===== config.mk =====
export PLATFORM = asap7
export DESIGN_NAME = control_logic_param_flat
export DESIGN_NICKNAME = d
export VERILOG_FILES = /design/src/rtl/control_logic_param_pkg.sv /design/src/rtl/control_logic_param_if.sv /design/src/rtl/control_logic_param_decoder.sv /design/src/rtl/control_logic_param.sv /design/src/flat_wrapper.sv
export SDC_FILE = /design/constraint.sdc
export NUM_CORES = 1
export LEC_CHECK = 0
export BUFFER_PORTS_ARGS = -buffer_cell BUFx2_ASAP7_75t_R
export CAP_MARGIN = 20
export CORE_ASPECT_RATIO = 0.5
export CORE_UTILIZATION = 45
export CORNER = BC
export CTS_BUF_LIST = BUFx2_ASAP7_75t_R BUFx4_ASAP7_75t_R BUFx8_ASAP7_75t_R
export CTS_CLUSTER_DIAMETER = 15
export DETAILED_ROUTE_END_ITERATION = 7
export PLACE_DENSITY = 0.78
export SLEW_MARGIN = 40
export SYNTH_ARGS = -nofsm -noshare
export SYNTH_HDL_FRONTEND = slang
export SYNTH_SLANG_ARGS = --single-unit

===== constraint.sdc =====
# times in ps, capacitances in fF
create_clock -name clk -period 580 [get_ports clk]
set_input_delay 87 -clock clk [delete_from_list [all_inputs] [get_ports clk]]
set_output_delay 87 -clock clk [all_outputs]
set_load 0.5 [all_outputs]

===== src/rtl/control_logic_param_pkg.sv =====
// control_logic_param_pkg: opcodes, src2 codes, FSM states, decoded control bundle and field helpers
package cl_pkg;
    localparam logic [3:0] OP_NOP  = 4'h0;
    localparam logic [3:0] OP_ADD  = 4'h1;
    localparam logic [3:0] OP_ADDI = 4'h5;
    localparam logic [3:0] OP_SLL  = 4'h6;
    localparam logic [3:0] OP_SRL  = 4'h7;
    localparam logic [3:0] OP_MUL  = 4'h8;
    localparam logic [3:0] OP_JMP  = 4'h9;
    localparam logic [3:0] OP_BEQZ = 4'hA;
    localparam logic [3:0] OP_HALT = 4'hF;
    localparam logic [1:0] SRC2_REG   = 2'b00;
    localparam logic [1:0] SRC2_IMM   = 2'b01;
    localparam logic [1:0] SRC2_SHAMT = 2'b10;
    typedef enum logic [2:0] {S_FETCH, S_EXEC, S_FLUSH, S_MUL_WAIT, S_HALT} state_e;
    typedef struct packed {
        logic [1:0] src2;
        logic       reg_write;
        logic       rd_select;
        logic       alu_out_select;
        logic       is_mul;
        logic       is_jmp;
        logic       is_beqz;
        logic       is_halt;
        logic       illegal;
    } ctrl_t;
    function automatic int rd_lsb(int iw, int aw);
        return iw - 4 - aw;
    endfunction
    function automatic int rs1_lsb(int iw, int aw);
        return iw - 4 - 2 * aw;
    endfunction
    function automatic int rs2_lsb(int iw, int aw);
        return iw - 4 - 3 * aw;
    endfunction
endpackage


===== src/rtl/control_logic_param_if.sv =====
// control_logic_param_if: imem fetch port plus decoded datapath controls
interface control_logic_param_if #(
    parameter int IW      = 16,
    parameter int PC_W    = 8,
    parameter int REG_AW  = 3,
    parameter int IMM_W   = 6,
    parameter int SHAMT_W = 3
);
    logic [PC_W-1:0]    instr_addr;
    logic [IW-1:0]      instr_in;
    logic               alu_zero_i;
    logic               pc_select;
    logic [PC_W-1:0]    jump_addr;
    logic [1:0]         src2_select;
    logic               alu_out_select;
    logic               reg_write;
    logic               rd_select;
    logic               mul_flag;
    logic [IMM_W-1:0]   imm_o;
    logic [SHAMT_W-1:0] shamt_o;
    logic [REG_AW-1:0]  rs1_o;
    logic [REG_AW-1:0]  rs2_o;
    logic [REG_AW-1:0]  rd_o;
    logic [3:0]         opcode_o;
    logic               halted_o;
    logic               illegal_o;
    modport master (
        output instr_addr, pc_select, jump_addr, src2_select, alu_out_select, reg_write,
               rd_select, mul_flag, imm_o, shamt_o, rs1_o, rs2_o, rd_o, opcode_o, halted_o, illegal_o,
        input  instr_in, alu_zero_i
    );
    modport slave (
        input  instr_addr, pc_select, jump_addr, src2_select, alu_out_select, reg_write,
               rd_select, mul_flag, imm_o, shamt_o, rs1_o, rs2_o, rd_o, opcode_o, halted_o, illegal_o,
        output instr_in, alu_zero_i
    );
endinterface


===== src/rtl/control_logic_param_decoder.sv =====
// cl_decoder: pure combinational opcode to control-bundle decode
module cl_decoder
    import cl_pkg::*;
(
    input  logic [3:0] opcode,
    output ctrl_t      ctrl
);
    logic alu;
    always_comb begin
        alu = opcode >= OP_ADD && opcode <= OP_SRL;
        ctrl.src2 = opcode == OP_ADDI ? SRC2_IMM :
                    (opcode == OP_SLL || opcode == OP_SRL) ? SRC2_SHAMT : SRC2_REG;
        ctrl.reg_write      = alu || opcode == OP_MUL;
        ctrl.rd_select      = alu || opcode == OP_MUL;
        ctrl.alu_out_select = opcode == OP_MUL;
        ctrl.is_mul         = opcode == OP_MUL;
        ctrl.is_jmp         = opcode == OP_JMP;
        ctrl.is_beqz        = opcode == OP_BEQZ;
        ctrl.is_halt        = opcode == OP_HALT;
        ctrl.illegal        = opcode > OP_BEQZ && opcode < OP_HALT;
    end
endmodule


===== src/rtl/control_logic_param.sv =====
// control_logic_param: PC, IR, fetch/exec FSM and multiplier wait counter around cl_decoder
module control_logic_param
    import cl_pkg::*;
#(
    parameter int IW      = 16,
    parameter int PC_W    = 8,
    parameter int REG_AW  = 3,
    parameter int IMM_W   = 6,
    parameter int SHAMT_W = 3,
    parameter int MUL_LAT = 3
) (
    input logic clk,
    input logic rst,
    control_logic_param_if.master bus
);
    localparam int CW      = $clog2(MUL_LAT + 1);
    localparam int RD_LSB  = rd_lsb(IW, REG_AW);
    localparam int RS1_LSB = rs1_lsb(IW, REG_AW);
    localparam int RS2_LSB = rs2_lsb(IW, REG_AW);
    state_e          state_q, state_d;
    logic [PC_W-1:0] pc_q, pc_d, exec_pc_q, exec_pc_d;
    logic [IW-1:0]   ir_q, ir_d, instr;
    logic [CW-1:0]   cnt_q, cnt_d;
    logic [PC_W-1:0] target;
    logic            exec, act, taken, mul_last;
    ctrl_t           dec;
    // while waiting on the multiplier, imem already shows the next instruction, so decode from IR
    assign instr = state_q == S_MUL_WAIT ? ir_q : bus.instr_in;
    cl_decoder u_dec (.opcode(instr[IW-1 -: 4]), .ctrl(dec));
    always_comb begin
        exec     = state_q == S_EXEC;
        act      = exec || state_q == S_MUL_WAIT;
        taken    = exec && (dec.is_jmp || (dec.is_beqz && bus.alu_zero_i));
        target   = dec.is_jmp ? instr[PC_W-1:0] : exec_pc_q + PC_W'($signed(instr[IMM_W-1:0]));
        mul_last = state_q == S_MUL_WAIT ? cnt_q == CW'(1) : MUL_LAT == 1;
    end
    always_ff @(posedge clk) begin
        if (rst) begin
            state_q   <= S_FETCH;
            pc_q      <= '0;
            exec_pc_q <= '0;
            ir_q      <= '0;
            cnt_q     <= '0;
        end else begin
            state_q   <= state_d;
            pc_q      <= pc_d;
            exec_pc_q <= exec_pc_d;
            ir_q      <= ir_d;
            cnt_q     <= cnt_d;
        end
    end
    always_comb begin
        state_d   = state_q;
        pc_d      = pc_q + PC_W'(1);
        exec_pc_d = pc_q;
        ir_d      = ir_q;
        cnt_d     = cnt_q;
        if (state_q == S_FETCH || state_q == S_FLUSH) begin
            state_d = S_EXEC;
        end else if (state_q == S_HALT) begin
            pc_d = pc_q;
        end else if (state_q == S_MUL_WAIT) begin
            cnt_d = cnt_q - CW'(1);
            pc_d  = mul_last ? pc_q + PC_W'(1) : pc_q;
            state_d = mul_last ? S_EXEC : S_MUL_WAIT;
        end else begin
            ir_d = bus.instr_in;
            if (taken) begin
                pc_d    = target;
                state_d = S_FLUSH;
            end else if (dec.is_halt) begin
                pc_d    = pc_q;
                state_d = S_HALT;
            end else if (dec.is_mul && MUL_LAT > 1) begin
                pc_d    = pc_q;
                cnt_d   = CW'(MUL_LAT - 1);
                state_d = S_MUL_WAIT;
            end
        end
    end
    always_comb begin
        bus.instr_addr     = pc_q;
        bus.pc_select      = taken;
        bus.jump_addr      = taken ? target : '0;
        bus.src2_select    = act ? dec.src2 : SRC2_REG;
        bus.reg_write      = act && dec.reg_write && (!dec.is_mul || mul_last);
        bus.alu_out_select = act && dec.alu_out_select && mul_last;
        bus.rd_select      = act && dec.rd_select;
        bus.mul_flag       = act && dec.is_mul;
        bus.imm_o          = act ? instr[IMM_W-1:0] : '0;
        bus.shamt_o        = act ? instr[SHAMT_W-1:0] : '0;
        bus.rd_o           = act ? instr[RD_LSB +: REG_AW] : '0;
        bus.rs1_o          = act ? instr[RS1_LSB +: REG_AW] : '0;
        bus.rs2_o          = act ? instr[RS2_LSB +: REG_AW] : '0;
        bus.opcode_o       = act ? instr[IW-1 -: 4] : '0;
        bus.halted_o       = state_q == S_HALT;
        bus.illegal_o      = exec && dec.illegal;
    end
endmodule


===== src/flat_wrapper.sv =====
// flat-port wrapper written by rule: the top's interface ports become plain ports
module control_logic_param_flat import cl_pkg::*;
#(
    parameter int IW      = 16,
    parameter int PC_W    = 8,
    parameter int REG_AW  = 3,
    parameter int IMM_W   = 6,
    parameter int SHAMT_W = 3,
    parameter int MUL_LAT = 3
)
  (clk, rst, bus_instr_addr, bus_pc_select, bus_jump_addr, bus_src2_select, bus_alu_out_select, bus_reg_write, bus_rd_select, bus_mul_flag, bus_imm_o, bus_shamt_o, bus_rs1_o, bus_rs2_o, bus_rd_o, bus_opcode_o, bus_halted_o, bus_illegal_o, bus_instr_in, bus_alu_zero_i);
  control_logic_param_if #(.IW(IW), .PC_W(PC_W), .REG_AW(REG_AW), .IMM_W(IMM_W), .SHAMT_W(SHAMT_W)) bus_i ();
  input logic clk;
  input logic rst;
  output wire logic [$bits(bus_i.instr_addr)-1:0] bus_instr_addr;
  output wire logic [$bits(bus_i.pc_select)-1:0] bus_pc_select;
  output wire logic [$bits(bus_i.jump_addr)-1:0] bus_jump_addr;
  output wire logic [$bits(bus_i.src2_select)-1:0] bus_src2_select;
  output wire logic [$bits(bus_i.alu_out_select)-1:0] bus_alu_out_select;
  output wire logic [$bits(bus_i.reg_write)-1:0] bus_reg_write;
  output wire logic [$bits(bus_i.rd_select)-1:0] bus_rd_select;
  output wire logic [$bits(bus_i.mul_flag)-1:0] bus_mul_flag;
  output wire logic [$bits(bus_i.imm_o)-1:0] bus_imm_o;
  output wire logic [$bits(bus_i.shamt_o)-1:0] bus_shamt_o;
  output wire logic [$bits(bus_i.rs1_o)-1:0] bus_rs1_o;
  output wire logic [$bits(bus_i.rs2_o)-1:0] bus_rs2_o;
  output wire logic [$bits(bus_i.rd_o)-1:0] bus_rd_o;
  output wire logic [$bits(bus_i.opcode_o)-1:0] bus_opcode_o;
  output wire logic [$bits(bus_i.halted_o)-1:0] bus_halted_o;
  output wire logic [$bits(bus_i.illegal_o)-1:0] bus_illegal_o;
  input wire logic [$bits(bus_i.instr_in)-1:0] bus_instr_in;
  input wire logic [$bits(bus_i.alu_zero_i)-1:0] bus_alu_zero_i;
  assign bus_instr_addr = bus_i.instr_addr;
  assign bus_pc_select = bus_i.pc_select;
  assign bus_jump_addr = bus_i.jump_addr;
  assign bus_src2_select = bus_i.src2_select;
  assign bus_alu_out_select = bus_i.alu_out_select;
  assign bus_reg_write = bus_i.reg_write;
  assign bus_rd_select = bus_i.rd_select;
  assign bus_mul_flag = bus_i.mul_flag;
  assign bus_imm_o = bus_i.imm_o;
  assign bus_shamt_o = bus_i.shamt_o;
  assign bus_rs1_o = bus_i.rs1_o;
  assign bus_rs2_o = bus_i.rs2_o;
  assign bus_rd_o = bus_i.rd_o;
  assign bus_opcode_o = bus_i.opcode_o;
  assign bus_halted_o = bus_i.halted_o;
  assign bus_illegal_o = bus_i.illegal_o;
  assign bus_i.instr_in = bus_instr_in;
  assign bus_i.alu_zero_i = bus_alu_zero_i;
  control_logic_param #(.IW(IW), .PC_W(PC_W), .REG_AW(REG_AW), .IMM_W(IMM_W), .SHAMT_W(SHAMT_W), .MUL_LAT(MUL_LAT)) u_core (.clk(clk), .rst(rst), .bus(bus_i));
endmodule

===== asap7_excerpts/config.mk =====
# From asap7/config.mk (excerpt)
# The design's config.mk overrides what is set with ?=.
export DONT_USE_CELLS          = *x1p*_ASAP7* *xp*_ASAP7*
export DONT_USE_CELLS          += SDF* ICG*
export PLACE_DENSITY ?= 0.60
export MIN_ROUTING_LAYER       ?= M2
export MIN_CLK_ROUTING_LAYER   ?= M4
export MAX_ROUTING_LAYER       ?= M7

===== asap7_excerpts/tech.lef =====
# From asap7/lef/asap7_tech_1x_201209.lef (excerpt)
LAYER M2
  TYPE ROUTING ;
  DIRECTION HORIZONTAL ;
  WIDTH 0.018 ;
  PITCH 0.045 0.036 ;
END M2
LAYER M3
  TYPE ROUTING ;
  DIRECTION VERTICAL ;
  PITCH 0.036 ;
  WIDTH 0.018 ;
END M3
LAYER M4
  TYPE ROUTING ;
  DIRECTION HORIZONTAL ;
  PITCH 0.048 ;
  WIDTH 0.024 ;
END M4
LAYER M5
  TYPE ROUTING ;
  DIRECTION VERTICAL ;
  PITCH 0.048 ;
  WIDTH 0.024 ;
END M5
LAYER M6
  TYPE ROUTING ;
  DIRECTION HORIZONTAL ;
  PITCH 0.064 ;
  WIDTH 0.032 ;
END M6
LAYER M7
  TYPE ROUTING ;
  DIRECTION VERTICAL ;
  PITCH 0.064 ;
  WIDTH 0.032 ;
  TYPE ROUTING ;
  DIRECTION VERTICAL ;
END M7
# From asap7/lef/asap7sc7p5t_28_R_1x_220121a.lef (excerpt)
SITE asap7sc7p5t
  CLASS CORE ;
  SIZE 0.054 BY 0.270 ;
END asap7sc7p5t

===== asap7_excerpts/setRC.tcl =====
# From asap7/setRC.tcl (excerpt)
# kohm/um and fF/um, for estimates until the routed wires are extracted.
set_layer_rc -layer M2 -resistance 4.62311E-02 -capacitance 1.84542E-01
set_layer_rc -layer M3 -resistance 3.63251E-02 -capacitance 1.53955E-01
set_layer_rc -layer M4 -resistance 2.03083E-02 -capacitance 1.89434E-01
set_layer_rc -layer M5 -resistance 1.93005E-02 -capacitance 1.71593E-01
set_layer_rc -layer M6 -resistance 1.18619E-02 -capacitance 1.76146E-01
set_layer_rc -layer M7 -resistance 1.25311E-02 -capacitance 1.47030E-01
set_wire_rc -signal -resistance 3.23151E-02 -capacitance 1.73323E-01
set_wire_rc -clock -resistance 5.13971E-02 -capacitance 1.44549E-01

===== asap7_excerpts/cells.lib =====
/* An excerpt, not the whole library; the values are those that the flow read. It holds, for a
   selection of cell families, the type with the most total area after synthesis of the first run.
   Some cells of the worst setup path after layout of the first run are included. Some of that
   path's arcs have their delay table, in full. Units and nominal conditions, the same in each file,
   are given once. Everything else is left out. */
/* asap7/lib/NLDM/asap7sc7p5t_INVBUF_RVT_FF_nldm_220122.lib.gz */
library (asap7sc7p5t_INVBUF_RVT_FF_nldm_211120) {
  delay_model : table_lookup;
  capacitive_load_unit (1,ff);
  leakage_power_unit : "1pW";
  time_unit : "1ps";
  voltage_unit : "1V";
  input_threshold_pct_fall : 50;
  input_threshold_pct_rise : 50;
  nom_temperature : 0;
  nom_voltage : 0.77;
  output_threshold_pct_fall : 50;
  output_threshold_pct_rise : 50;
  slew_lower_threshold_pct_fall : 10;
  slew_lower_threshold_pct_rise : 10;
  slew_upper_threshold_pct_fall : 90;
  slew_upper_threshold_pct_rise : 90;
  operating_conditions (PVT_0P77V_0C) {
    process : 1;
    temperature : 0;
    voltage : 0.77;
  }
  lu_table_template (delay_template_7x7_x1) {
    variable_1 : input_net_transition;
    variable_2 : total_output_net_capacitance;
  }
  cell (INVx1_ASAP7_75t_R) {
    area : 0.04374;
    pin (Y) {
      direction : output;
      function : "!A";
      timing () {
        related_pin : "A";
        timing_sense : negative_unate;
        timing_type : combinational;
        cell_rise (delay_template_7x7_x1) {
          index_1 ("5, 10, 20, 40, 80, 160, 320");
          index_2 ("0.72, 1.44, 2.88, 5.76, 11.52, 23.04, 46.08");
          values ( \
            "5.14806, 7.10554, 10.9386, 18.4988, 33.611, 63.8098, 124.057", \
            "6.61307, 8.77241, 12.5882, 20.1878, 35.2695, 65.3812, 125.717", \
            "8.68634, 11.5546, 16.0743, 23.6779, 38.7117, 68.7532, 129.057", \
            "11.5826, 15.3862, 21.4407, 30.6086, 45.8807, 76.0423, 136.01", \
            "15.5679, 20.7902, 28.861, 41.2033, 59.6935, 89.9615, 149.886", \
            "21.3729, 28.3053, 39.0587, 55.8996, 80.5968, 117.616, 178.899", \
            "30.1036, 39.2435, 53.6985, 75.924, 109.691, 159.007, 233.942" \
          );
        }
      }
    }
    pin (A) {
      direction : input;
      capacitance : 0.683716;
    }
  }
}
/* asap7/lib/NLDM/asap7sc7p5t_OA_RVT_FF_nldm_211120.lib.gz */
library (asap7sc7p5t_OA_RVT_FF_nldm_211120) {
  lu_table_template (delay_template_7x7_x1) {
    variable_1 : input_net_transition;
    variable_2 : total_output_net_capacitance;
  }
  cell (OA211x2_ASAP7_75t_R) {
    area : 0.11664;
    leakage_power () {
      value : 109.87;
    }
    pin (Y) {
      direction : output;
      function : "(A1 * B * C) + (A2 * B * C)";
    }
    pin (A1) {
      direction : input;
      capacitance : 0.541166;
    }
    pin (A2) {
      direction : input;
      capacitance : 0.570419;
    }
    pin (B) {
      direction : input;
      capacitance : 0.437017;
    }
    pin (C) {
      direction : input;
      capacitance : 0.447261;
    }
  }
  cell (OA31x2_ASAP7_75t_R) {
    area : 0.2187;
    pin (Y) {
      direction : output;
      function : "(A1 * B1) + (A2 * B1) + (A3 * B1)";
      timing () {
        related_pin : "A3";
        timing_sense : positive_unate;
        timing_type : combinational;
        cell_rise (delay_template_7x7_x1) {
          index_1 ("5, 10, 20, 40, 80, 160, 320");
          index_2 ("1.44, 2.88, 5.76, 11.52, 23.04, 46.08, 92.16");
          values ( \
            "18.4112, 21.1719, 25.6701, 33.7745, 49.1873, 79.6632, 140.47", \
            "19.6394, 22.3431, 26.8892, 34.9914, 50.4238, 80.8895, 141.703", \
            "22.4587, 25.1474, 29.6834, 37.7863, 53.2123, 83.6895, 144.502", \
            "26.8276, 29.5638, 34.2378, 42.4194, 57.8266, 88.2905, 149.084", \
            "32.8139, 35.6547, 40.3114, 48.556, 64.0676, 94.7412, 155.465", \
            "41.1337, 44.2029, 49.0589, 57.3058, 72.8448, 103.516, 164.637", \
            "52.8685, 56.3086, 61.6793, 70.2997, 85.9016, 116.49, 177.548" \
          );
        }
      }
    }
    pin (A1) {
      direction : input;
      capacitance : 0.976859;
    }
    pin (A2) {
      direction : input;
      capacitance : 0.981166;
    }
    pin (A3) {
      direction : input;
      capacitance : 1.15869;
    }
    pin (B1) {
      direction : input;
      capacitance : 0.556164;
    }
  }
}
/* asap7/lib/NLDM/asap7sc7p5t_SIMPLE_RVT_FF_nldm_211120.lib.gz */
library (asap7sc7p5t_SIMPLE_RVT_FF_nldm_250407) {
  lu_table_template (delay_template_7x7) {
    variable_1 : input_net_transition;
    variable_2 : total_output_net_capacitance;
  }
  cell (AND2x2_ASAP7_75t_R) {
    area : 0.08748;
    pin (Y) {
      direction : output;
      function : "(A * B)";
      timing () {
        related_pin : "B";
        timing_sense : positive_unate;
        timing_type : combinational;
        cell_fall (delay_template_7x7) {
          index_1 ("5, 10, 20, 40, 80, 160, 320");
          index_2 ("1.44, 2.88, 5.76, 11.52, 23.04, 46.08, 92.16");
          values ( \
            "13.9294, 16.1726, 19.993, 26.9498, 40.448, 67.2566, 120.767", \
            "15.5715, 17.8149, 21.6388, 28.6146, 42.1023, 68.8939, 122.448", \
            "18.7696, 20.9977, 24.8384, 31.8057, 45.2973, 72.1149, 125.675", \
            "23.5796, 25.9486, 29.8863, 36.932, 50.426, 77.243, 130.764", \
            "30.38, 32.9329, 37.0757, 44.2087, 57.7727, 84.57, 138.107", \
            "40.1348, 43.0062, 47.404, 54.7516, 68.3536, 95.1079, 148.678", \
            "54.5025, 57.6843, 62.6229, 70.5026, 84.3015, 110.899, 164.382" \
          );
        }
      }
    }
    pin (A) {
      direction : input;
      capacitance : 0.565527;
    }
    pin (B) {
      direction : input;
      capacitance : 0.577011;
    }
  }
  cell (NAND2x1_ASAP7_75t_R) {
    area : 0.08748;
    cell_leakage_power : 73.0228;
    leakage_power () {
      value : 73.0228;
    }
    pin (Y) {
      direction : output;
      function : "(!A) + (!B)";
    }
    pin (A) {
      direction : input;
      capacitance : 1.07898;
    }
    pin (B) {
      direction : input;
      capacitance : 1.08055;
    }
  }
}
/* asap7/lib/NLDM/asap7sc7p5t_SEQ_RVT_FF_nldm_220123.lib */
library (asap7sc7p5t_SEQ_RVT_FF_nldm_220123) {
  cell (DFFHQNx1_ASAP7_75t_R) {
    area : 0.2916;
    leakage_power () {
      value : 150.698;
    }
    pin (QN) {
      direction : output;
      function : "IQN";
    }
    pin (CLK) {
      direction : input;
      capacitance : 0.52201;
    }
    pin (D) {
      direction : input;
      capacitance : 0.62135;
    }
    ff (IQN,IQNN) {
      clocked_on : "CLK";
      next_state : "!D";
    }
  }
}

Use of the excerpt's cells after synthesis of the first run
Instances and area: DFFHQNx1 (count 37, total area 10.789 um^2); NAND2x1 (count 39, total area 3.412 um^2); OA211x2 (count 28, total area 3.266 um^2); AND2x2 (count 36, total area 3.149 um^2); INVx1 (count 36, total area 1.575 um^2); OA31x2 (count 7, total area 1.531 um^2); other types (29) (count 237, total area 24.480 um^2); total (count 420, total area 48.201 um^2).

Worst setup path after layout of the first run, arc by arc
Extracted parasitics: loads include the wires, and delays are computed at the effective capacitance, not at the whole load.

Path kind: register -> output. Clock arrival at the launching flip-flop: 43.5 ps.

Arcs: DFFHQNx1 (timing arc CLK -> QN, transitions rise -> fall, wire delay to the input 0.0 ps, input transition 19.5 ps, fanout 1, output load 0.78 fF, cell delay 36.6 ps); BUFx3 (timing arc A -> Y, transitions fall -> fall, wire delay to the input 0.1 ps, input transition 13.0 ps, fanout 21, output load 18.78 fF, cell delay 28.2 ps); INVx1 (timing arc A -> Y, transitions fall -> rise, wire delay to the input 1.9 ps, input transition 37.5 ps, fanout 13, output load 11.06 fF, cell delay 43.4 ps); AND3x1 (timing arc C -> Y, transitions rise -> rise, wire delay to the input 0.7 ps, input transition 72.8 ps, fanout 14, output load 13.54 fF, cell delay 57.6 ps); OA21x2 (timing arc A2 -> Y, transitions rise -> rise, wire delay to the input 3.7 ps, input transition 89.5 ps, fanout 2, output load 2.30 fF, cell delay 30.2 ps); INVx1 (timing arc A -> Y, transitions rise -> fall, wire delay to the input 0.2 ps, input transition 13.1 ps, fanout 4, output load 4.17 fF, cell delay 15.1 ps); FAx1 (timing arc A -> CON, transitions fall -> rise, wire delay to the input 0.4 ps, input transition 23.9 ps, fanout 3, output load 2.22 fF, cell delay 26.6 ps); AO22x1 (timing arc A2 -> Y, transitions rise -> rise, wire delay to the input 0.1 ps, input transition 41.0 ps, fanout 1, output load 1.22 fF, cell delay 26.3 ps); OA31x2 (timing arc A3 -> Y, transitions rise -> rise, wire delay to the input 0.1 ps, input transition 12.5 ps, fanout 2, output load 2.37 fF, cell delay 22.0 ps); XNOR2x2 (timing arc B -> Y, transitions rise -> rise, wire delay to the input 0.2 ps, input transition 12.6 ps, fanout 1, output load 0.65 fF, cell delay 21.2 ps); AND2x2 (timing arc B -> Y, transitions rise -> rise, wire delay to the input 0.0 ps, input transition 6.6 ps, fanout 1, output load 1.08 fF, cell delay 14.4 ps); XNOR2x2 (timing arc B -> Y, transitions rise -> fall, wire delay to the input 0.1 ps, input transition 8.8 ps, fanout 2, output load 1.43 fF, cell delay 25.4 ps); AND2x2 (timing arc B -> Y, transitions fall -> fall, wire delay to the input 0.1 ps, input transition 8.8 ps, fanout 1, output load 0.70 fF, cell delay 14.0 ps); BUFx2 (timing arc A -> Y, transitions fall -> fall, wire delay to the input 0.1 ps, input transition 7.0 ps, fanout 1, output load 0.65 fF, cell delay 12.8 ps).

Arrival: 425.0 ps. Data required time: 493.0 ps. Setup slack: 68.0 ps.

==> results of run 1 <==
-- flip-flops by register name (all words and copies together), names as in the netlist --
| signal | cells |
|---|---|
| u_core.bus.instr_addr | 8 |
| u_core.cnt_q | 2 |
| u_core.exec_pc_q | 8 |
| u_core.ir_q | 16 |
| u_core.state_q | 3 |
-- placed cells by master (no fill, tap or decap), types with 12 or more instances in the layout --
master	Yosys	layout
BUFx2	28	65
AND3x1	21	21
OA211x2	28	28
NOR2x1	20	20
NAND2x1	39	39
OR3x1	18	18
AO21x1	23	23
OAI21x1	14	14
DFFHQNx1	37	37
OR2x2	12	12
INVx1	36	36
OA21x2	28	28
AND2x2	36	36
-- layout make-up --
type | count | area (sq um) | area share [%]
Clock buffer | 5 | 0.510 | 0.975
Clock inverter | 3 | 0.262 | 0.501
Inverter | 39 | 1.78 | 3.40
Multi-Input combinational cell | 307 | 32.6 | 62.2
Sequential cell | 37 | 10.8 | 20.6
Tap cell | 52 | 1.52 | 2.90
Timing Repair Buffer | 67 | 4.91 | 9.39
-- power by group through the flow --
stage / Sequential [mW] / Combinational [mW] / Clock (mW)
floorplan: 0.118 / 0.0859 / 0
global placement: 0.120 / 0.0995 / 0
detailed placement: 0.120 / 0.100 / 0
CTS: 0.117 / 0.100 / 0.0637
global route: 0.117 / 0.105 / 0.0665
finish: 0.117 / 0.100 / 0.0639
-- worst paths after layout --
check                                              start                       end  slack, ps  cells after the start
worst max-delay path                   u_core.state_q[0]          bus_jump_addr[4]         68                     13
worst min-delay path            u_core.bus.instr_addr[2]       u_core.exec_pc_q[2]         42                      1
worst max register to register         u_core.state_q[2]  u_core.bus.instr_addr[3]        175                      9
worst min register to register  u_core.bus.instr_addr[2]       u_core.exec_pc_q[2]         42                      1
-- cell families (layout without fill, tap and decap cells) --
kind of cell | count (synthesis) | in the layout | synth area share [%]
AOI/OAI and AO/OA | 118 | 118 | 29.5
buffers and inverters | 76 | 114 | 10.0
adders and majority gates | 4 | 4 | 1.24
and+or+nand+nor | 174 | 174 | 33.2
DFF | 37 | 37 | 22.4
xor gates and xnor gates | 11 | 11 | 3.66
-- worst register-to-register path: cells and delay by family, from the launching register on --
kind	cells	stage delay, ps
buf+inv	2	72
compound gates	2	71
simple gates	5	174
flops	1	81
-- layer usage --
| layer | track usage [%] | vias to the layer above |
|---|---|---|
| M2 | 21.2 | 2056 |
| M5 | 2.65 | 0 |
| M4 | 2.47 | 49 |
| M7 | 0 | - |
| M3 | 14.5 | 268 |
| M6 | 0 | 0 |
| M1 | - | 1527 |
==> results.md, run 1 <==
* Final setup viols at 0
* Worst Path Max Fanout at 21
* Dominant cell type by area after synthesis: DFFHQNx1
* Register area share after synthesis at between 20% and 30%
* Post-synth top flop: DFFHQNx1
* Ys async rst share at 0%
* Placed insts at 502
* GRT overflow at 0
* Buffers on Ports at 65
* Vias in the first global route at ~3,500
* Worst Path Buf+Inv at 4
* # Post-CTS Setup Buffers at 0
* DPL Wire Length at 795 um
* GRT Overall Usage at 8.36%
* Net Count, Synth at 440
* Crit Path Category: register to output port
* Worst vdd ir at 1.34 mV
* Internal at 0.183 mW
* Sw Share at 34.9%
* CTS Buf Count at 5
* Synth Register Bits at 37
* Cells after Synth at 420
* Top cell type's share of synthesized area at 22.4%
* Routed length on M2 at between 400 and 500 um
* Count leader, synth: NAND2x1
* RSZ-0062 raised after global routing: false
* DP Area at around 52 sq um
* Final Power at ~0.28 mW
* Antenna cells at 0
* Peak Freq at about 2 GHz
* Final Non-Filler Cells at 510
* Clock Pin Slew Worst Setup and Hold Paths at around 20 ps
* DR top layer: M5
* Fin area at 52.3 sq um
* CP max stage cell: AND3x1
* Clock buffer depth at 2
* Sink Count at 37
* Clk_skew at 2.60 ps
* WHS at 42.0 ps
* Worst endpoint data arrival time at between 400 and 500 ps
* Antenna-violating nets left at 0
* First-pass GRT wire length at approximately 1.7 mm
* Tightest Pin Transition at 129 ps
* M4 wire length at around 130 um
* Fraction of layout cells with a size suffix above 1 at 45.9%
* H-Tree Depth at 2
* Clock power share at between 20% and 30%
* Die Height at between 9 and 10 um
* Setup TNS at 0 ps
* Drt pass-1 iters at 3
* Slowest stage delay, CP at 58 ps
* Mean Syn Cell Area at 0.115 sq um
* Yosys warnings at 1
* Max-Cap Viols at 0
* Site Rows at 26
* Worst-path cell chain: BUFx3 -> INVx1 -> AND3x1 -> OA21x2 -> INVx1 -> FAx1 -> AO22x1 -> OA31x2 -> XNOR2x2 -> AND2x2 -> XNOR2x2 -> AND2x2 -> BUFx2
* 1st-iter DRT viols at 83
* CP Launch Type: register
* Final Hold Fails at 0
* Final period util at about nine tenths
* Worst-Skew Late Latency at 44 ps
* Fillers at 548
* DRC at 0
* Critical path's top delay family: buffers and inverters
* CTS tree: done
* Vias per cell at approximately 7.6
* Num ports at 66
* Fin worst setup slack at slightly below 70 ps
* Psw at 0.0981 mW
* Synth area leaders: DFFHQNx1 (22%), NAND2x1 (7.1%), OA211x2 (6.8%)
* GPL Wtd Cong at 0.559
* Pre-CTS WS at 122 ps
* Outcome: complete, no violations
* Routed M3 length at 452 um
* Max_slew headroom at 59.8%
* Worst hold path class: register to register
* Leakage at between 30 and 40 nW
* Syn-to-layout area delta at 8.59%
* Nets at 477
* Synthesized cell area at about 48 sq um
* Initial Util at between 40% and 50%
* Die area at 155 sq um
* DR vias at roughly 4,000
* Critical Path End Type: output port
* Die W at 16.6 um
* WL per Instance at 2.10 um
* Core Util, Final at 51.1%
* Worst EP required at 493 ps
* Min Clock Period, post-route at 512 ps
* Post-CTS resize count at 0
* P per Cell Area at 5370 mW/mm^2
* Core Box Area at 102 sq um
* Hold Buf Count CTS at 0
* Netlist cell types at 35
* Root Driver: BUFx4
* Comb power frac at 35.7%
* Largest net degree at the start of global routing at 28
* Most instantiated cells after synthesis: NAND2x1 (39), DFFHQNx1 (37), AND2x2 (36), INVx1 (36)
* Final wirelength at 1.07 mm
* Final slew viol count at 0
* Seq pwr share at 41.5%
(Power assumes the default switching activity.)
==> run 2: changes to the inputs <==
--- a/config.mk
+++ b/config.mk
@@ -13,7 +13,7 @@
 export CTS_BUF_LIST = BUFx2_ASAP7_75t_R BUFx4_ASAP7_75t_R BUFx8_ASAP7_75t_R
 export CTS_CLUSTER_DIAMETER = 15
 export DETAILED_ROUTE_END_ITERATION = 7
-export PLACE_DENSITY = 0.78
+export PLACE_DENSITY = 0.8
 export SLEW_MARGIN = 40
 export SYNTH_ARGS = -nofsm -noshare
 export SYNTH_HDL_FRONTEND = slang
==> constraint.sdc (replaced) <==
# times in ps, capacitances in fF
create_clock -name clk -period 415 [get_ports clk]
set_input_delay 62.25 -clock clk [delete_from_list [all_inputs] [get_ports clk]]
set_output_delay 62.25 -clock clk [all_outputs]
set_load 0.5 [all_outputs]
==> run 2 against run 1 <==
Effect of this change: cell count up 1.8%; clock-buffer cell count unchanged; clock skew up 0.16 ps; clock power up 46%; sequential power up 39%; sequential cell count unchanged.
==> results.md, run 2 (synthesis results as in run 1) <==
* Setup TNS at 0 ps
* Top reg by flops: u_core.ir_q
* Vias per cell at between 7 and 8
* H-Tree Depth at 2
* Buffers on Ports at 65
* Worst EP required at 353 ps
* Crit Path Category: register to output port
* Tightest Pin Transition at 127 ps
* First-pass GRT wire length at ~1.7 mm
* Core Box Area at 102 sq um
* WL per Instance at 2.00 um
* Reg area at approximately 11 sq um
* Antenna cells at 0
* Min Clock Period, post-route at 405 ps
* Max_slew headroom at between 60 and 70%
* Sink Count at 37
* 1st-iter DRT viols at 119
* GRT overflow at 0
* Die W at 16.6 um
* Die Height at a little over 9 um
* DPL Wire Length at a little under 800 um
* Worst Path Max Fanout at 15
* Antenna-violating nets left at 0
* GPL Wtd Cong at ~0.54
* Worst vdd ir at 1.83 mV
* WHS at 37.5 ps
* Hold Buf Count CTS at 0
* Clock buffer depth at 2
* Final Hold Fails at 0
* Fillers at 559
* Final slew viol count at 0
* Root Driver: BUFx4
* DRC at 0
* Clock Pin Slew Worst Setup and Hold Paths at 21 ps
* CP Launch Type: register
* Core Util, Final at 52.0%
* Site Rows at 26
* DR vias at 3,927
* Drt pass-1 iters at 3
* Clk_skew at 2.76 ps
* Final wirelength at 1.04 mm
* Worst endpoint data arrival time at 343 ps
* Final setup viols at 0
* Fraction of layout cells with a size suffix above 1 at 47.1%
* Outcome: complete, no violations
* CTS Buf Count at 5
* Critical Path End Type: output port
* Num ports at 66
* Leakage at ~35 nW
* Largest register FFs at 16
* Nets at between 400 and 500
* Worst hold path class: input port to register
* Syn-to-layout area delta at 10.4%
* Multi-input logic area at 32.6 sq um
* GRT Overall Usage at 8.11%
* Worst-Skew Late Latency at 44 ps
* Largest net degree at the start of global routing at 27
* P per Cell Area at 7500 mW/mm^2
* Die area at 155 sq um
* Peak Freq at roughly 2.5 GHz
* CTS tree: done
* Initial Util at 47.1%
* Max-Cap Viols at 0
* Vias in the first global route at about 3,500
* Commonest non-fill, non-tap cell in the layout: BUFx2
* Commonest non-fill, non-tap cells in the layout: BUFx2 (65), NAND2x1 (39), INVx1 (36), AND2x2 (36), DFFHQNx1 (36)
* Final period util at between 90% and 100%
[run 2: cell count changes in the layout (fill, tap and decap cells not counted)]
cell      before  now
INVx3          1    0
INVx5          1    0
DFFHQNx2       0    1
DFFHQNx1      37   36
BUFx3          2   11
INVx6          0    2
[run 2: critical path, cell delays in order (launching register included)]
cell	delay (ps)
DFFHQNx1	48
BUFx3	28
AND3x1	25
OA21x2	19
INVx1	15
FAx1	26
AO22x1	26
OA31x2	22
XNOR2x2	21
AND2x2	14
XNOR2x2	26
AND2x2	14
BUFx2	13
[run 2: per-stage QoR]
stage / cells / power (mW) / cell area [sq um] / setup WS (ps)
after floorplan: 420 / 0.285 / 48.2 / 79.1
final: 519 / 0.399 / 53.2 / 9.56
after global placement: 507 / 0.308 / 52.0 / 54.1
after detailed placement: 507 / 0.308 / 52.0 / 50.6
after CTS: 515 / 0.397 / 52.8 / 0.991
after global routing: 519 / 0.410 / 53.2 / -0.525
[run 2: metal layers]
layer	vias to the layer above	GRT usage [%]	wire (um)
M1	1545	-	-
M2	2053	20.7	424
M3	282	14.1	449
M4	47	2.42	126
M5	0	2.32	39
M6	0	0	0
M7	-	0	0
[run 2: path summary, 6_finish.rpt]
kind,startpoint,end,slack (ps),depth (start not counted)
min reg2reg,u_core.bus.instr_addr[2],u_core.exec_pc_q[2],42,1
max reg2reg,u_core.state_q[1],u_core.state_q[1],109,9
min,bus_instr_in[11],u_core.ir_q[11],38,2
max,u_core.state_q[2],bus_jump_addr[4],10,12
[run 2: layout make-up]
cell class | instances | share of cell area (%)
flip-flops and latches | 37 | 20.3
inverters | 39 | 3.34
multi-input cells | 307 | 61.2
clock buffers | 5 | 0.959
clock inverters | 3 | 0.603
repair buffers | 76 | 10.7
well taps | 52 | 2.85
[run 2: where the power goes]
part	switching [mW]	internal (mW)
Combinational	0.0682	0.0744
Clock	0.0582	0.0352
Sequential	0.0135	0.150
[run 2: repair_timing]
action                                  in CTS  in global routing
resized for setup                            0                  1
setup buffers                                0                  4
endpoints found under the setup margin       0                  2
==> run 3: changes to the inputs <==
--- a/config.mk
+++ b/config.mk
@@ -13,7 +13,7 @@
 export CTS_BUF_LIST = BUFx2_ASAP7_75t_R BUFx4_ASAP7_75t_R BUFx8_ASAP7_75t_R
 export CTS_CLUSTER_DIAMETER = 15
 export DETAILED_ROUTE_END_ITERATION = 7
-export PLACE_DENSITY = 0.8
+export PLACE_DENSITY = 0.78
 export SLEW_MARGIN = 40
 export SYNTH_ARGS = -nofsm -noshare
 export SYNTH_HDL_FRONTEND = slang
==> constraint.sdc (replaced) <==
# times in ps, capacitances in fF
create_clock -name clk -period 470 [get_ports clk]
set_input_delay 70.5 -clock clk [delete_from_list [all_inputs] [get_ports clk]]
set_output_delay 70.5 -clock clk [all_outputs]
set_load 0.5 [all_outputs]
==> run 3 against run 2 <==
Effect of this change: combinational power down 13%; cell count down 1.2%; via count up 1.5%; sequential cell count unchanged; critical path depth up 1; design area down 1.1%; clock power down 17%; largest power group unchanged; highest routed layer unchanged.
==> results.md, run 3 (synthesis results as in run 1) <==
* Worst vdd ir at 1.54 mV
* Max_slew headroom at 57.9%
* Top reg by flops: u_core.ir_q
* Syn-to-layout area delta at 9.14%
* Die area at 155 sq um
* Final Power at 0.345 mW
* Clock Pin Slew Worst Setup and Hold Paths at 19 ps
* Clk_skew at around 2.7 ps
* Largest register FFs at 16
* Worst-Skew Late Latency at 43 ps
* Min Clock Period, post-route at 441 ps
* Seq pwr share at 41.5%
* Sw Share at between 30% and 40%
* Reg area at 10.8 sq um
* GRT overflow at 0
* Die Height at just over 9 um
* Initial Util at 47.1%
* Worst endpoint data arrival time at roughly 370 ps
* Final setup viols at 0
* CTS Buf Count at 5
* DR vias at 3,984
* Worst Path Max Fanout at 15
* Fraction of layout cells with a size suffix above 1 at 46.2%
* Post-CTS resize count at 0
* P per Cell Area at 6570 mW/mm^2
* Final slew viol count at 0
* Tightest Pin Transition at 135 ps
* Fillers at 570
* H-Tree Depth at 2
* Worst hold path class: register to register
* Peak Freq at 2.27 GHz
* Psw at 0.120 mW
* # Post-CTS Setup Buffers at 0
* Commonest non-fill, non-tap cells in the layout: BUFx2 (65), NAND2x1 (39), DFFHQNx1 (37)
* Antenna cells at 0
* CTS tree: done
* Comb power frac at 36.1%
* WL per Instance at 2.08 um
* DP Area at 51.8 sq um
* Nets at 480
* Die W at 16.6 um
* Vias per cell at roughly 7.8
* Largest net degree at the start of global routing at 27
* GRT Overall Usage at about 8%
* DPL Wire Length at 795 um
* Outcome: complete, no violations
* Worst EP required at 400 ps
* CP Launch Type: register
* Final Hold Fails at 0
* Num ports at 66
* Commonest non-fill, non-tap cell in the layout: BUFx2
* Site Rows at 26
* GPL Wtd Cong at 0.546
* Setup TNS at 0 ps
* Buffers on Ports at 65
* Final wirelength at 1.07 mm
* Final period util at 93.7%
* Critical Path End Type: output port
* Fin area at between 50 and 60 sq um
* Fin worst setup slack at 29.4 ps
* DRC at 0
* Clock power share at about 22%
* First-pass GRT wire length at 1.68 mm
* Vias in the first global route at 3,488
* 1st-iter DRT viols at 120
* Core Box Area at 102 sq um
* Hold Buf Count CTS at 0
* Clock buffer depth at 2
* Crit Path Category: register to output port
* Antenna-violating nets left at 0
* Root Driver: BUFx4
* Pre-CTS WS at 81.7 ps
* Multi-input logic area at 32.6 sq um
* Sink Count at 37
* Max-Cap Viols at 0
* Drt pass-1 iters at 3
* Internal at 0.226 mW
* RSZ-0062 raised after global routing: false
* Leakage at about 35 nW
## run 3: changes by cell type in the layout (fill, tap and decap cells not counted), sizes merged
cell and delta:
BUF -6
## run 3: worst max-delay path, cell delays in order, from the launching register on
cell and delay (ps):
DFFHQNx1 48, BUFx3 27, AND3x1 22, BUFx3 23
OA21x2 23, INVx1 14, FAx1 27, AO22x1 27
OA31x2 22, XNOR2x2 21, AND2x2 14, XNOR2x2 25
AND2x2 14, BUFx2 13
## run 3: area by class of cell
cell class	count	share of cell area (%)
Multi-Input combinational cell	307	61.9
Sequential cell	37	20.5
Timing Repair Buffer	70	9.84
Inverter	39	3.38
Tap cell	52	2.88
Clock buffer	5	0.970
Clock inverter	3	0.499
## run 3: layer usage
layer	vias up	track usage [%]	wire (um)
M2	2137	20.4	444
M3	261	14.4	461
M1	1533	-	-
M7	-	0	0
M5	0	2.84	49
M6	0	0	0
M4	53	2.60	112
## run 3: path summary, 6_finish.rpt
check                                              start                        to  slack [ps]  depth (start not counted)
worst max-delay path                   u_core.state_q[2]          bus_jump_addr[4]          29                         13
worst min-delay path            u_core.bus.instr_addr[2]       u_core.exec_pc_q[2]          42                          1
worst max register to register         u_core.state_q[1]  u_core.bus.instr_addr[3]         139                          9
worst min register to register  u_core.bus.instr_addr[2]       u_core.exec_pc_q[2]          42                          1
## run 3: power by group through the flow
stage	Combinational, mW	Clock [mW]	Sequential, mW
floorplan	0.106	0	0.146
global placement	0.123	0	0.148
detailed placement	0.124	0	0.148
CTS	0.125	0.0777	0.143
global route	0.130	0.0817	0.144
finish	0.125	0.0774	0.143
## run 3: per-stage QoR
step | cells | hold slack, ps | util (%)
after CTS | 513 | 41.7 | 51.4
after floorplan | 420 | 38.6 | -
after global placement | 505 | 41.2 | 50.6
final | 513 | 42.2 | 51.4
after global routing | 513 | 43.0 | 51.4
after detailed placement | 505 | 40.8 | 50.6
